### config.mk
export PLATFORM = ihp-sg13g2
export DESIGN_NAME = load_ram_seq_ctrl_flat
export DESIGN_NICKNAME = d
export VERILOG_FILES = /design/src/rtl/load_ram_seq_ctrl_if.sv /design/src/rtl/load_ram_seq_ctrl.sv /design/src/flat_wrapper.sv
export SDC_FILE = /design/constraint.sdc
export NUM_CORES = 1
export LEC_CHECK = 0
export BUFFER_PORTS_ARGS = -buffer_cell sg13g2_buf_4
export CORE_AREA = 25 25 124 127
export CTS_CLUSTER_DIAMETER = 200
export DETAILED_ROUTE_END_ITERATION = 8
export DIE_AREA = 0 0 149 152
export GPL_TIMING_DRIVEN = 1
export SYNTH_ARGS = -nofsm -noshare
export SYNTH_HDL_FRONTEND = slang
export SYNTH_SLANG_ARGS = --single-unit
### constraint.sdc
create_clock -name sys_clk -period 1.71 [get_ports sys_clk]
set_clock_uncertainty 0.2 [all_clocks]
set_input_delay 0.0855 -clock sys_clk [delete_from_list [all_inputs] [get_ports sys_clk]]
set_output_delay 0.0855 -clock sys_clk [all_outputs]
set_load 0.03 [all_outputs]
### src/rtl/load_ram_seq_ctrl_if.sv
// Handshake bundle between the RAM-load sequencer, board init logic and
// the FRAM / FLASH load FSMs. master = sequencer side, slave = its peers.
interface load_ram_seq_ctrl_if;
  logic       load_start;
  logic       fram_fsm_start;
  logic       flash_fsm_start;
  logic       fram_fsm_done;
  logic       fram_fsm_error;
  logic       flash_fsm_done;
  logic       flash_fsm_error;
  logic       load_ram_busy;
  logic       load_ram_done;
  logic       load_ram_error;
  logic [2:0] err_code;
  logic [3:0] retry_cnt;

  modport master (
    input  load_start, fram_fsm_done, fram_fsm_error, flash_fsm_done, flash_fsm_error,
    output fram_fsm_start, flash_fsm_start, load_ram_busy, load_ram_done,
           load_ram_error, err_code, retry_cnt
  );

  modport slave (
    output load_start, fram_fsm_done, fram_fsm_error, flash_fsm_done, flash_fsm_error,
    input  fram_fsm_start, flash_fsm_start, load_ram_busy, load_ram_done,
           load_ram_error, err_code, retry_cnt
  );
endinterface

### src/rtl/load_ram_seq_ctrl.sv
// RAM-load sequencer: launches FRAM and FLASH load FSMs together, watches
// them with a per-attempt watchdog, retries a bounded number of times with
// an idle gap, and reports a sticky done/error result plus cause code.
module load_ram_seq_ctrl #(
  parameter int TIMEOUT_CYC = 1000000,
  parameter int TMO_W       = 20,
  parameter int MAX_RETRY   = 2,
  parameter int GAP_CYC     = 16
) (
  input  logic                sys_clk,
  input  logic                glbl_rst,
  load_ram_seq_ctrl_if.master bus
);

  localparam int GAP_W = (GAP_CYC > 1) ? $clog2(GAP_CYC) : 1;

  typedef enum logic [2:0] {
    S_IDLE, S_START, S_WAIT, S_GAP, S_DONE, S_FAIL
  } state_t;

  state_t           state_q, state_d;
  logic [TMO_W-1:0] tmr_q, tmr_d;
  logic [GAP_W-1:0] gap_q, gap_d;
  logic             fram_dn_q, fram_dn_d;
  logic             flash_dn_q, flash_dn_d;
  logic             start_q, start_d;
  logic             busy_q, busy_d;
  logic             done_q, done_d;
  logic             err_q, err_d;
  logic [2:0]       code_q, code_d;
  logic [3:0]       retry_q, retry_d;

  logic             fram_all, flash_all, any_err, fail;

  // State and registered outputs; reset aborts any load in flight.
  always_ff @(posedge sys_clk) begin
    if (glbl_rst) begin
      state_q    <= S_IDLE;
      tmr_q      <= '0;
      gap_q      <= '0;
      fram_dn_q  <= 1'b0;
      flash_dn_q <= 1'b0;
      start_q    <= 1'b0;
      busy_q     <= 1'b0;
      done_q     <= 1'b0;
      err_q      <= 1'b0;
      code_q     <= '0;
      retry_q    <= '0;
    end else begin
      state_q    <= state_d;
      tmr_q      <= tmr_d;
      gap_q      <= gap_d;
      fram_dn_q  <= fram_dn_d;
      flash_dn_q <= flash_dn_d;
      start_q    <= start_d;
      busy_q     <= busy_d;
      done_q     <= done_d;
      err_q      <= err_d;
      code_q     <= code_d;
      retry_q    <= retry_d;
    end
  end

  // Next-state and next-output logic; outputs are computed from state_d so
  // the launch pulse and flags line up with the state they belong to.
  always_comb begin
    state_d    = state_q;
    tmr_d      = tmr_q;
    gap_d      = gap_q;
    fram_dn_d  = fram_dn_q;
    flash_dn_d = flash_dn_q;
    start_d    = 1'b0;
    done_d     = done_q;
    err_d      = err_q;
    code_d     = code_q;
    retry_d    = retry_q;
    fail       = 1'b0;
    // A done arriving this cycle counts the same as one already latched.
    fram_all   = fram_dn_q  | bus.fram_fsm_done;
    flash_all  = flash_dn_q | bus.flash_fsm_done;
    any_err    = bus.fram_fsm_error | bus.flash_fsm_error;

    unique case (state_q)
      S_IDLE, S_DONE, S_FAIL: begin
        if (bus.load_start) begin
          state_d = S_START;
          start_d = 1'b1;
          done_d  = 1'b0;
          err_d   = 1'b0;
          code_d  = '0;
          retry_d = '0;
        end
      end
      S_START: begin
        state_d    = S_WAIT;
        tmr_d      = '0;
        fram_dn_d  = 1'b0;
        flash_dn_d = 1'b0;
      end
      S_WAIT: begin
        tmr_d      = tmr_q + 1'b1;
        fram_dn_d  = fram_all;
        flash_dn_d = flash_all;
        // Error beats completion, completion beats the watchdog.
        if (any_err) begin
          fail   = 1'b1;
          code_d = {1'b0, bus.flash_fsm_error, bus.fram_fsm_error};
        end else if (fram_all && flash_all) begin
          state_d = S_DONE;
          done_d  = 1'b1;
        end else if (tmr_q == TMO_W'(TIMEOUT_CYC - 1)) begin
          fail   = 1'b1;
          code_d = 3'b100;
        end
      end
      S_GAP: begin
        if (gap_q == GAP_W'(GAP_CYC - 1)) begin
          state_d = S_START;
          start_d = 1'b1;
        end else begin
          gap_d = gap_q + 1'b1;
        end
      end
      default: state_d = S_IDLE;
    endcase

    // Failed attempt: retry after the gap while budget remains, else give up.
    if (fail) begin
      if (retry_q < 4'(MAX_RETRY)) begin
        retry_d = retry_q + 4'd1;
        gap_d   = '0;
        state_d = S_GAP;
      end else begin
        err_d   = 1'b1;
        state_d = S_FAIL;
      end
    end

    busy_d = (state_d == S_START) || (state_d == S_WAIT) || (state_d == S_GAP);
  end

  assign bus.fram_fsm_start  = start_q;
  assign bus.flash_fsm_start = start_q;
  assign bus.load_ram_busy   = busy_q;
  assign bus.load_ram_done   = done_q;
  assign bus.load_ram_error  = err_q;
  assign bus.err_code        = code_q;
  assign bus.retry_cnt       = retry_q;

endmodule

### src/flat_wrapper.sv
// flat-port wrapper written by rule: the top's interface ports become plain ports
module load_ram_seq_ctrl_flat 
#(
  parameter int TIMEOUT_CYC = 1000000,
  parameter int TMO_W       = 20,
  parameter int MAX_RETRY   = 2,
  parameter int GAP_CYC     = 16
)
  (sys_clk, glbl_rst, bus_load_start, bus_fram_fsm_done, bus_fram_fsm_error, bus_flash_fsm_done, bus_flash_fsm_error, bus_fram_fsm_start, bus_flash_fsm_start, bus_load_ram_busy, bus_load_ram_done, bus_load_ram_error, bus_err_code, bus_retry_cnt);
  load_ram_seq_ctrl_if bus_i ();
  input  logic sys_clk;
  input  logic glbl_rst;
  input wire logic [$bits(bus_i.load_start)-1:0] bus_load_start;
  input wire logic [$bits(bus_i.fram_fsm_done)-1:0] bus_fram_fsm_done;
  input wire logic [$bits(bus_i.fram_fsm_error)-1:0] bus_fram_fsm_error;
  input wire logic [$bits(bus_i.flash_fsm_done)-1:0] bus_flash_fsm_done;
  input wire logic [$bits(bus_i.flash_fsm_error)-1:0] bus_flash_fsm_error;
  output wire logic [$bits(bus_i.fram_fsm_start)-1:0] bus_fram_fsm_start;
  output wire logic [$bits(bus_i.flash_fsm_start)-1:0] bus_flash_fsm_start;
  output wire logic [$bits(bus_i.load_ram_busy)-1:0] bus_load_ram_busy;
  output wire logic [$bits(bus_i.load_ram_done)-1:0] bus_load_ram_done;
  output wire logic [$bits(bus_i.load_ram_error)-1:0] bus_load_ram_error;
  output wire logic [$bits(bus_i.err_code)-1:0] bus_err_code;
  output wire logic [$bits(bus_i.retry_cnt)-1:0] bus_retry_cnt;
  assign bus_i.load_start = bus_load_start;
  assign bus_i.fram_fsm_done = bus_fram_fsm_done;
  assign bus_i.fram_fsm_error = bus_fram_fsm_error;
  assign bus_i.flash_fsm_done = bus_flash_fsm_done;
  assign bus_i.flash_fsm_error = bus_flash_fsm_error;
  assign bus_fram_fsm_start = bus_i.fram_fsm_start;
  assign bus_flash_fsm_start = bus_i.flash_fsm_start;
  assign bus_load_ram_busy = bus_i.load_ram_busy;
  assign bus_load_ram_done = bus_i.load_ram_done;
  assign bus_load_ram_error = bus_i.load_ram_error;
  assign bus_err_code = bus_i.err_code;
  assign bus_retry_cnt = bus_i.retry_cnt;
  load_ram_seq_ctrl #(.TIMEOUT_CYC(TIMEOUT_CYC), .TMO_W(TMO_W), .MAX_RETRY(MAX_RETRY), .GAP_CYC(GAP_CYC)) u_core (.sys_clk(sys_clk), .glbl_rst(glbl_rst), .bus(bus_i));
endmodule
## Word level (Yosys, flattened, before mapping)

Index checks and enable logic that the tools add are counted.

- Word-level logic and storage cells: 80
- Input bits: 7
- Output and inout bits: 12
- Flip-flop bits (word level): 40

- Muxes and demuxes: 38
- Magnitude comparators: 1
- Reduce and logical (&&, ||, !) cells: 9
- Add/sub/neg operators: 3
- Bitwise operators: 3
- Eq/ne operators: 15

Operator list:

| operator | number |
|---|---|
| one-hot mux 20 bit (2 select lines) | 1 |
| two-way mux 4 bit | 8 |
| two-way mux 3 bit | 10 |
| adder 20 x 1 -> 20 bit, second input constant | 1 |
| == test 20 bit, second input constant | 1 |
| two-way mux 1 bit | 13 |
| == test 3 x 2 -> 1 bit, second input constant | 4 |
| one-hot mux 3 bit (4 select lines) | 1 |
| adder 4 x 1 -> 4 bit, second input constant | 2 |
| one-hot mux 1 bit (2 select lines) | 4 |
| AND reduction 4 bit | 2 |
| == test 3 x 1 -> 1 bit, second input constant | 2 |
| == test 3 bit, second input constant | 2 |
| one-hot mux 3 bit (2 select lines) | 1 |
| == test 4 bit, second input constant | 1 |
| < comparator 4 x 2 -> 1 bit, second input constant | 1 |
| != test 2 bit, second input constant | 2 |
| nonzero test 2 bit | 2 |
| zero test 3 bit | 1 |
| != test 3 x 1 -> 1 bit, second input constant | 1 |
| != test 3 x 2 -> 1 bit, second input constant | 1 |
| OR 1 bit | 3 |
| OR reduction 3 bit | 1 |
| logical OR 1 bit | 2 |
| 2 further kinds | 2 |

## Depth between registers and ports, before layout

Gate-level depths: netlist of the first run.

- Word-level depth: 9
- Mapped depth: 8
- Depth with buffers taken out: 6

## Worst setup path after synthesis of the first run

OpenSTA, ideal clock, no wires.

- Path kind: reg2reg
- From: register u_core.tmr_q[0]
- To: register u_core.busy_q, in the netlist u_core.bus.load_ram_busy
- Data arrival time: 1,187 ps
- Cell stages (with the launch flop): 8
- Setup slack: 203 ps
- Cells stage by stage: dfrbpq_1 -> nand3_1 -> buf_4 -> nor3_2 -> nand4_1 -> o21ai_1 -> a221oi_1 -> or2_1

- Word-level cells in the longest chain between the ends: 9

Ends and longest elaborated chain:

| element | RTL line | text |
|---|---|---|
| start: declaration | load_ram_seq_ctrl.sv:22 | `logic [TMO_W-1:0] tmr_q, tmr_d;` |
| start signal: assignment | load_ram_seq_ctrl.sv:51 | `tmr_q <= tmr_d;` |
| == test 20 bit (*) | load_ram_seq_ctrl.sv:111 | `end else if (tmr_q == TMO_W'(TIMEOUT_CYC - 1)) begin` |
| two-way mux 1 bit (*) | load_ram_seq_ctrl.sv:111 |  |
| two-way mux 1 bit (*) | load_ram_seq_ctrl.sv:108 | `end else if (fram_all && flash_all) begin` |
| two-way mux 1 bit (*) | load_ram_seq_ctrl.sv:105 | `if (any_err) begin` |
| two-way mux 1 bit (*) | load_ram_seq_ctrl.sv:83 | `unique case (state_q)` |
| two-way mux 3 bit (*) | load_ram_seq_ctrl.sv:128 | `if (fail) begin` |
| == test 3 x 1 -> 1 bit / == test 3 x 2 -> 1 bit (equally long branches) | load_ram_seq_ctrl.sv:139 | `busy_d = (state_d == S_START) \|\| (state_d == S_WAIT) \|\| (state_d == S_GAP);` |
| logical OR 1 bit | load_ram_seq_ctrl.sv:139 |  |
| logical OR 1 bit (*) | load_ram_seq_ctrl.sv:139 |  |
| end signal: assignment | load_ram_seq_ctrl.sv:56 | `busy_q <= busy_d;` |
| end: declaration | load_ram_seq_ctrl.sv:27 | `logic busy_q, busy_d;` |

Every way passes the cells marked *; elsewhere a longest branch is shown, timed or not.
A chain may end at the register's enable or synchronous reset.

## Final worst setup path of the first run

- From: register u_core.state_q[1]
- To: register u_core.retry_q[0], in the netlist u_core.bus.retry_cnt[0]

- Word-level cells in the longest chain between the ends: 5

Ends and longest elaborated chain:

| element | RTL line | text |
|---|---|---|
| start: declaration | load_ram_seq_ctrl.sv:21 | `state_t state_q, state_d;` |
| start signal: assignment | load_ram_seq_ctrl.sv:50 | `state_q <= state_d;` |
| == test 3 bit / zero test 3 bit (equally long branches) | load_ram_seq_ctrl.sv:83 |  |
| OR reduction 3 bit | load_ram_seq_ctrl.sv:83 |  |
| two-way mux 4 bit | load_ram_seq_ctrl.sv:83 |  |
| two-way mux 4 bit | load_ram_seq_ctrl.sv:129 | `if (retry_q < 4'(MAX_RETRY)) begin` |
| two-way mux 4 bit (*) | load_ram_seq_ctrl.sv:128 |  |
| end signal: assignment | load_ram_seq_ctrl.sv:60 | `retry_q <= retry_d;` |
| end: declaration | load_ram_seq_ctrl.sv:31 | `logic [3:0] retry_q, retry_d;` |

Marks and branches as above.

==> summary.md, run 1 <==
| Metric | Value |
|---|---|
| Status | `finished clean` |
| Most frequent cell after synthesis | `dfrbpq_1` |
| CP Capture Type | `register` |
| Layout net count | `330` |
| Final setup vio count | `0` |
| Starting Density | `0.395` |
| Clock Sinks | `40` |
| Max clock buf depth | `2` |
| Total power after layout | `0.00187 W` |
| Cell Rows | `26` |
| Syn Area/Cell | `15.7 um2` |
| Max VDD drop | `~4800 uV` |
| Cells after Synth | `about 240` |
| Antenna Nets Post-Route | `0` |
| Fin. Hold Viols | `0` |
| Power Dens Cells | `~400 nW/um2` |
| Routability cong. | `0.472` |
| Fill cells | `587` |
| Synth unique cells | `30` |
| Vias in the first global route | `1,806` |
| Period minus WS final | `1.54 ns` |
| Overflow after GRT | `0` |
| Top_reg_cell synth | `dfrbpq_1` |
| # IOs | `19` |
| Area occupied by multi-input gates | `1690 um2` |
| Tap cells | `0` |
| Die width | `~150 um` |
| FF/Latch Area | `between 1500 and 2000 um2` |
| Max cap viols | `0` |
| Top cells by area in the synthesized netlist | `dfrbpq_1, a21oi_1, o21ai_1` |
| Clock transition at the registers of the reported paths | `approximately 0.04 ns` |
| Leak pwr | `around 330 nW` |
| Grt Metal2 use | `0.105` |
| RSZ-0062 raised after global routing | `no` |
| Initial DRC count | `between 100 and 150` |
| Core Region | `9670 um2` |
| Post-route cell area | `~4600 um2` |
| Port Buffer Count | `18` |
| Min-delay worst type | `register to register` |
| Critical Path Fanout Max | `5` |
| TNS Setup | `0 ns` |
| Metal3 GRT Util | `0.0674` |
| Setup crit start kind | `register` |
| Routed wire length | `6530 um` |
| CP Data Arrival Time | `1.46 ns` |
| Die height | `approximately 150 um` |
| GRT busiest layer | `Metal2` |
| Full die area | `22,600 um2` |
| Hold_sp | `u_core.bus.err_code[1]` |
| Layout area overhead | `20.9%` |
| Rel. slew slack | `0.869` |
| Fmax | `648 MHz` |
| Ys Warns | `1` |
| Area leader, netlist | `dfrbpq_1` |
| Via count | `1,795` |
| Share of cells above drive strength 1 | `0.0997` |
| CTS Buf Count | `9` |
| Dpl hpwl | `5080 um` |
| Post-Syn Area | `3820 um2` |
| Placed instance area | `around 4400 um2` |
| CTS Root Buffer Type | `buf_4` |
| Worst-skew pair later-pin latency | `0.23 ns` |
| Reg-to-Reg Start | `u_core.state_q[1]` |
| Vias per cell | `5.59` |
| GRT Resource Usage Total | `0.0422` |
| Max-fanout violation count | `0` |
| Antenna diodes | `0` |
| FF-to-FF setup slack | `0.17 ns` |
| DR pass1 iterations | `4` |
| Final Max Slew Viols | `0` |
| Crit Path Category | `register to register` |
| Largest net degree at the start of global routing | `9` |
| CTS tree | `built` |
| WHS Endpoint | `u_core.bus.err_code[1]` |
| Worst EP required | `1.63 ns` |
| Metal4 usage | `0` |
| Most frequent cells after synthesis | `dfrbpq_1, a21oi_1, o21ai_1` |
| Reg2Reg Depth | `7` |
| Top-area cell type share of the netlist area | `0.513` |
| Worst-margin pin slew | `0.329 ns` |
| Htree depth | `3` |
| Worst r2r dst | `u_core.bus.retry_cnt[0]` |
| First-pass GRT wire length | `10,800 um` |
| Initial antenna violation count | `0` |
| FF+latch count, synth | `40` |
| Hold Path Stages | `2` |
| Register area share after synthesis | `0.513` |
| WL per Instance | `20.3 um` |
| Crit share post-route | `0.902` |
| DRC viols | `0` |
-- cell type report --
| cell class | instances | area share |
|---|---|---|
| timing repair buffer | 40 | 0.105 |
| clock buffer | 9 | 0.0283 |
| multi-input combinational | 181 | 0.367 |
| inverter | 11 | 0.0130 |
| sequential | 40 | 0.424 |
| tie | 40 | 0.0628 |
-- layout by cell type, fill, tap and decap left out --
cell,synthesis,layout
nand3b_1,6,6
or2_1,8,8
nand2b_1,7,7
or3_1,1,1
buf_2,2,1
nor4_1,3,3
nor2b_1,3,3
buf_1,6,14
and2_1,12,12
buf_4,1,28
nor4_2,1,1
nand3_1,14,14
dlygate4sd3_1,0,6
a21o_1,1,1
dfrbpq_1,40,40
nor2_1,19,19
nand2_1,23,23
nor3_2,1,1
nor3_1,6,6
inv_1,11,11
a221oi_1,2,2
nor2b_2,1,1
tiehi,1,40
nand4_1,9,9
and3_1,4,4
a22oi_1,7,7
xor2_1,1,1
o21ai_1,24,24
xnor2_1,2,2
a21oi_1,26,26
-- flip-flops by register name, summed over array words and instances, names as in the netlist --
signal,count
u_core.tmr_q,20
u_core.bus.load_ram_busy,1
u_core.gap_q,4
u_core.flash_dn_q,1
u_core.bus.load_ram_done,1
u_core.bus.flash_fsm_start,1
u_core.bus.load_ram_error,1
u_core.state_q,3
u_core.bus.err_code,3
u_core.fram_dn_q,1
u_core.bus.retry_cnt,4
-- metrics by stage --
stage	hold WS, ns	std cells	utilization	setup WS, ns
floorplan	-0.0189	282	-	0.203
global placement	0.0645	305	0.452	0.150
detailed placement	0.0615	305	0.452	0.0885
CTS	0.111	320	0.476	0.0754
global route	0.139	321	0.478	0.0119
finish	0.108	321	0.478	0.167
-- critical path, stage by stage, from the launching register on --
cell and delay, ns:
dfrbpq_1 0.23, nor2b_2 0.16, and2_1 0.17, nand4_1 0.16
o21ai_1 0.19, buf_2 0.15, a21oi_1 0.07, a21o_1 0.11
-- cells by family after synthesis --
logic type	after synthesis	synth area share
AOI/OAI and AO/OA	60	0.150
and+or+nand+nor	118	0.283
buffers and inverters	21	0.0418
xor gates and xnor gates	3	0.0114
other	1	0.00190
DFF	40	0.513
-- power by group --
| group | internal, W | switching [W] | total (W) |
|---|---|---|---|
| Clock | 0.000192 | 0.000195 | 0.000388 |
| Combinational | 0.0000647 | 0.000110 | 0.000174 |
| Sequential | 0.00129 | 0.0000123 | 0.00131 |
-- worst max-delay path by stage --
stage | startpoint | end | slack, ns | cells after the start
finish | u_core.state_q[1] | u_core.bus.retry_cnt[0] | 0.17 | 7
global route | u_core.tmr_q[0] | u_core.gap_q[2] | 0.01 | 7
CTS | u_core.tmr_q[3] | u_core.bus.retry_cnt[0] | 0.08 | 7
detailed placement | u_core.tmr_q[3] | u_core.bus.retry_cnt[0] | 0.09 | 7
global placement | u_core.tmr_q[0] | u_core.bus.retry_cnt[0] | 0.15 | 7
floorplan | u_core.tmr_q[0] | u_core.bus.load_ram_busy | 0.20 | 7
-- timing repair --
item,4_1_cts,5_1_grt
gates resized for setup,0,1
hold buffers,6,0
hold endpoints to repair,15,0
endpoints found under the setup margin,0,10
setup buffers,0,1
-- metal layers --
metal / share of wire / wire length, um / vias to the layer above
Metal2: 0.54 / 3520 / 770
Metal5: 0.0021 / 14 / -
Metal3: 0.45 / 2930 / 21
Metal4: 0.0095 / 62 / 4
Metal1: - / - / 1000
Note: power is estimated with default switching activity, not from simulation.
==> inputs of run 2 (changes only) <==
- PLACE_DENSITY: not set -> 0.57
==> summary.md, run 2 (synthesis gave the netlist of run 1 again) <==
| Metric | Value |
|---|---|
| Die height | `152 um` |
| Cell Rows | `26` |
| Max clock buf depth | `2` |
| Worst r2r dst | `u_core.bus.retry_cnt[0]` |
| Layout net count | `331` |
| CTS Buf Count | `9` |
| TNS Setup | `0 ns` |
| Worst-margin pin slew | `0.346 ns` |
| RSZ-0062 raised after global routing | `no` |
| Overflow after GRT | `0` |
| Dpl hpwl | `5230 um` |
| Power Dens Cells | `between 400 and 500 nW/um2` |
| Hold Path Stages | `1` |
| Vias per cell | `5.68` |
| Routed Metal4 length | `112 um` |
| Vias in the first global route | `1,805` |
| CTS Root Buffer Type | `buf_4` |
| Wire length on Metal3 | `slightly above 3000 um` |
| Reg-to-Reg Start | `u_core.tmr_q[0]` |
| Clock transition at the registers of the reported paths | `0.04 ns` |
| Leak pwr | `about 330 nW` |
| Worst-skew pair later-pin latency | `0.22 ns` |
| Post-route cell area | `around 4600 um2` |
| WHS Endpoint | `u_core.bus.retry_cnt[2]` |
| Tap cells | `0` |
| Port Buffer Count | `18` |
| Htree depth | `3` |
| Via count | `1,828` |
| Hold_sp | `u_core.bus.retry_cnt[2]` |
| Post-CTS Resized | `0` |
| Die width | `149 um` |
| Max-fanout violation count | `0` |
| Layout area overhead | `20.9%` |
| Core Region | `9670 um2` |
| Fmax | `641 MHz` |
| Initial antenna violation count | `0` |
| Antenna Nets Post-Route | `0` |
| Clock Sinks | `40` |
| First-pass GRT wire length | `11,100 um` |
| CP Capture Type | `register` |
| Setup crit start kind | `register` |
| Reg with most FFs | `u_core.tmr_q` |
| WL Metal2 | `3530 um` |
| Max FFs per register | `20` |
| Commonest non-fill, non-tap cells in the layout | `dfrbpq_1, tiehi, buf_4` |
| Max cap viols | `0` |
| Period minus WS final | `1.56 ns` |
| Antenna diodes | `0` |
| Routability cong. | `0.473` |
| Largest net degree at the start of global routing | `9` |
| # IOs | `19` |
| Share of cells above drive strength 1 | `0.0963` |
| Placed instance area | `4380 um2` |
| Routed wire length | `~6700 um` |
| Reg2Reg Depth | `8` |
| DR pass1 iterations | `4` |
| Full die area | `22,600 um2` |
| Fin. Hold Viols | `0` |
| CTS tree | `built` |
| Max VDD drop | `2600 uV` |
| Min-delay worst type | `register to register` |
| Final setup vio count | `0` |
| FF-to-FF setup slack | `approximately 0.15 ns` |
| Crit share post-route | `0.913` |
| CP Data Arrival Time | `roughly 1.5 ns` |
| DRC viols | `0` |
| Rel. slew slack | `0.862` |
| Status | `finished clean` |
| Starting Density | `0.395` |
| Crit Path Category | `register to register` |
| Critical Path Fanout Max | `5` |
| GRT Resource Usage Total | `0.0440` |
| Final Max Slew Viols | `0` |
| Worst EP required | `1.62 ns` |
| Highest Signal Layer | `Metal4` |
| Initial DRC count | `73` |
| WL per Instance | `20.8 um` |
## run 2: cell types whose count changed in the layout (fill, tap and decap cells not counted), sizes merged
| cell | change |
|---|---|
| buf | +1 |
## run 2: worst max path at each step
stage	start	endpoint	slack, ns	cells past startpoint
6_report	u_core.tmr_q[0]	u_core.bus.retry_cnt[0]	0.15	8
5_1_grt	u_core.tmr_q[17]	u_core.bus.load_ram_error	0.008	7
4_1_cts	u_core.tmr_q[0]	u_core.bus.retry_cnt[0]	0.08	7
3_5_place_dp	u_core.tmr_q[0]	u_core.bus.retry_cnt[0]	0.09	7
3_3_place_gp	u_core.tmr_q[0]	u_core.bus.retry_cnt[0]	0.13	7
2_1_floorplan	u_core.tmr_q[0]	u_core.bus.load_ram_busy	0.20	7
## run 2: where the power goes
| group | total (W) | internal [W] | switching, W |
|---|---|---|---|
| combinational | 0.000177 | 0.0000644 | 0.000113 |
| sequential | 0.00131 | 0.00129 | 0.0000121 |
| clock | 0.000392 | 0.000193 | 0.000199 |
## run 2: metal layers
metal,up-vias,GRT usage
Metal3,22,0.0724
Metal2,805,0.107
Metal5,-,0
Metal4,0,0
Metal1,1001,-
## run 2: layout make-up
class	count	area, um2
Inverter	11	59.9
Timing Repair Buffer	41	484
Clock buffer	9	131
Sequential cell	40	1960
Tie cell	40	290
Fill cell	592	5050
Multi-Input combinational cell	181	1690
## run 2: timing repair
item                                    4_1_cts  5_1_grt
hold buffers                                  6        0
setup buffers                                 0        1
endpoints found under the setup margin        0        7
endpoints found under the hold margin        17        0
## run 2: through the flow
| step | total power, W | util | worst slack [ns] | hold slack (ns) | cells |
|---|---|---|---|---|---|
| 5_1_grt | 0.00196 | 0.478 | 0.00829 | 0.134 | 322 |
| 4_1_cts | 0.00189 | 0.477 | 0.0791 | 0.114 | 321 |
| 3_5_place_dp | 0.00149 | 0.453 | 0.0944 | 0.0525 | 306 |
| 6_report | 0.00187 | 0.478 | 0.149 | 0.112 | 322 |
| 3_3_place_gp | 0.00149 | 0.453 | 0.127 | 0.0485 | 306 |
| 2_1_floorplan | 0.00143 | - | 0.203 | -0.0189 | 282 |
## run 2: critical path, stage by stage, from the launching register on
cell	delay, ns
dfrbpq_1	0.22
nand3_1	0.12
nor3_2	0.16
nand4_1	0.11
buf_2	0.12
o21ai_1	0.17
buf_1	0.17
a21oi_1	0.08
a21o_1	0.11
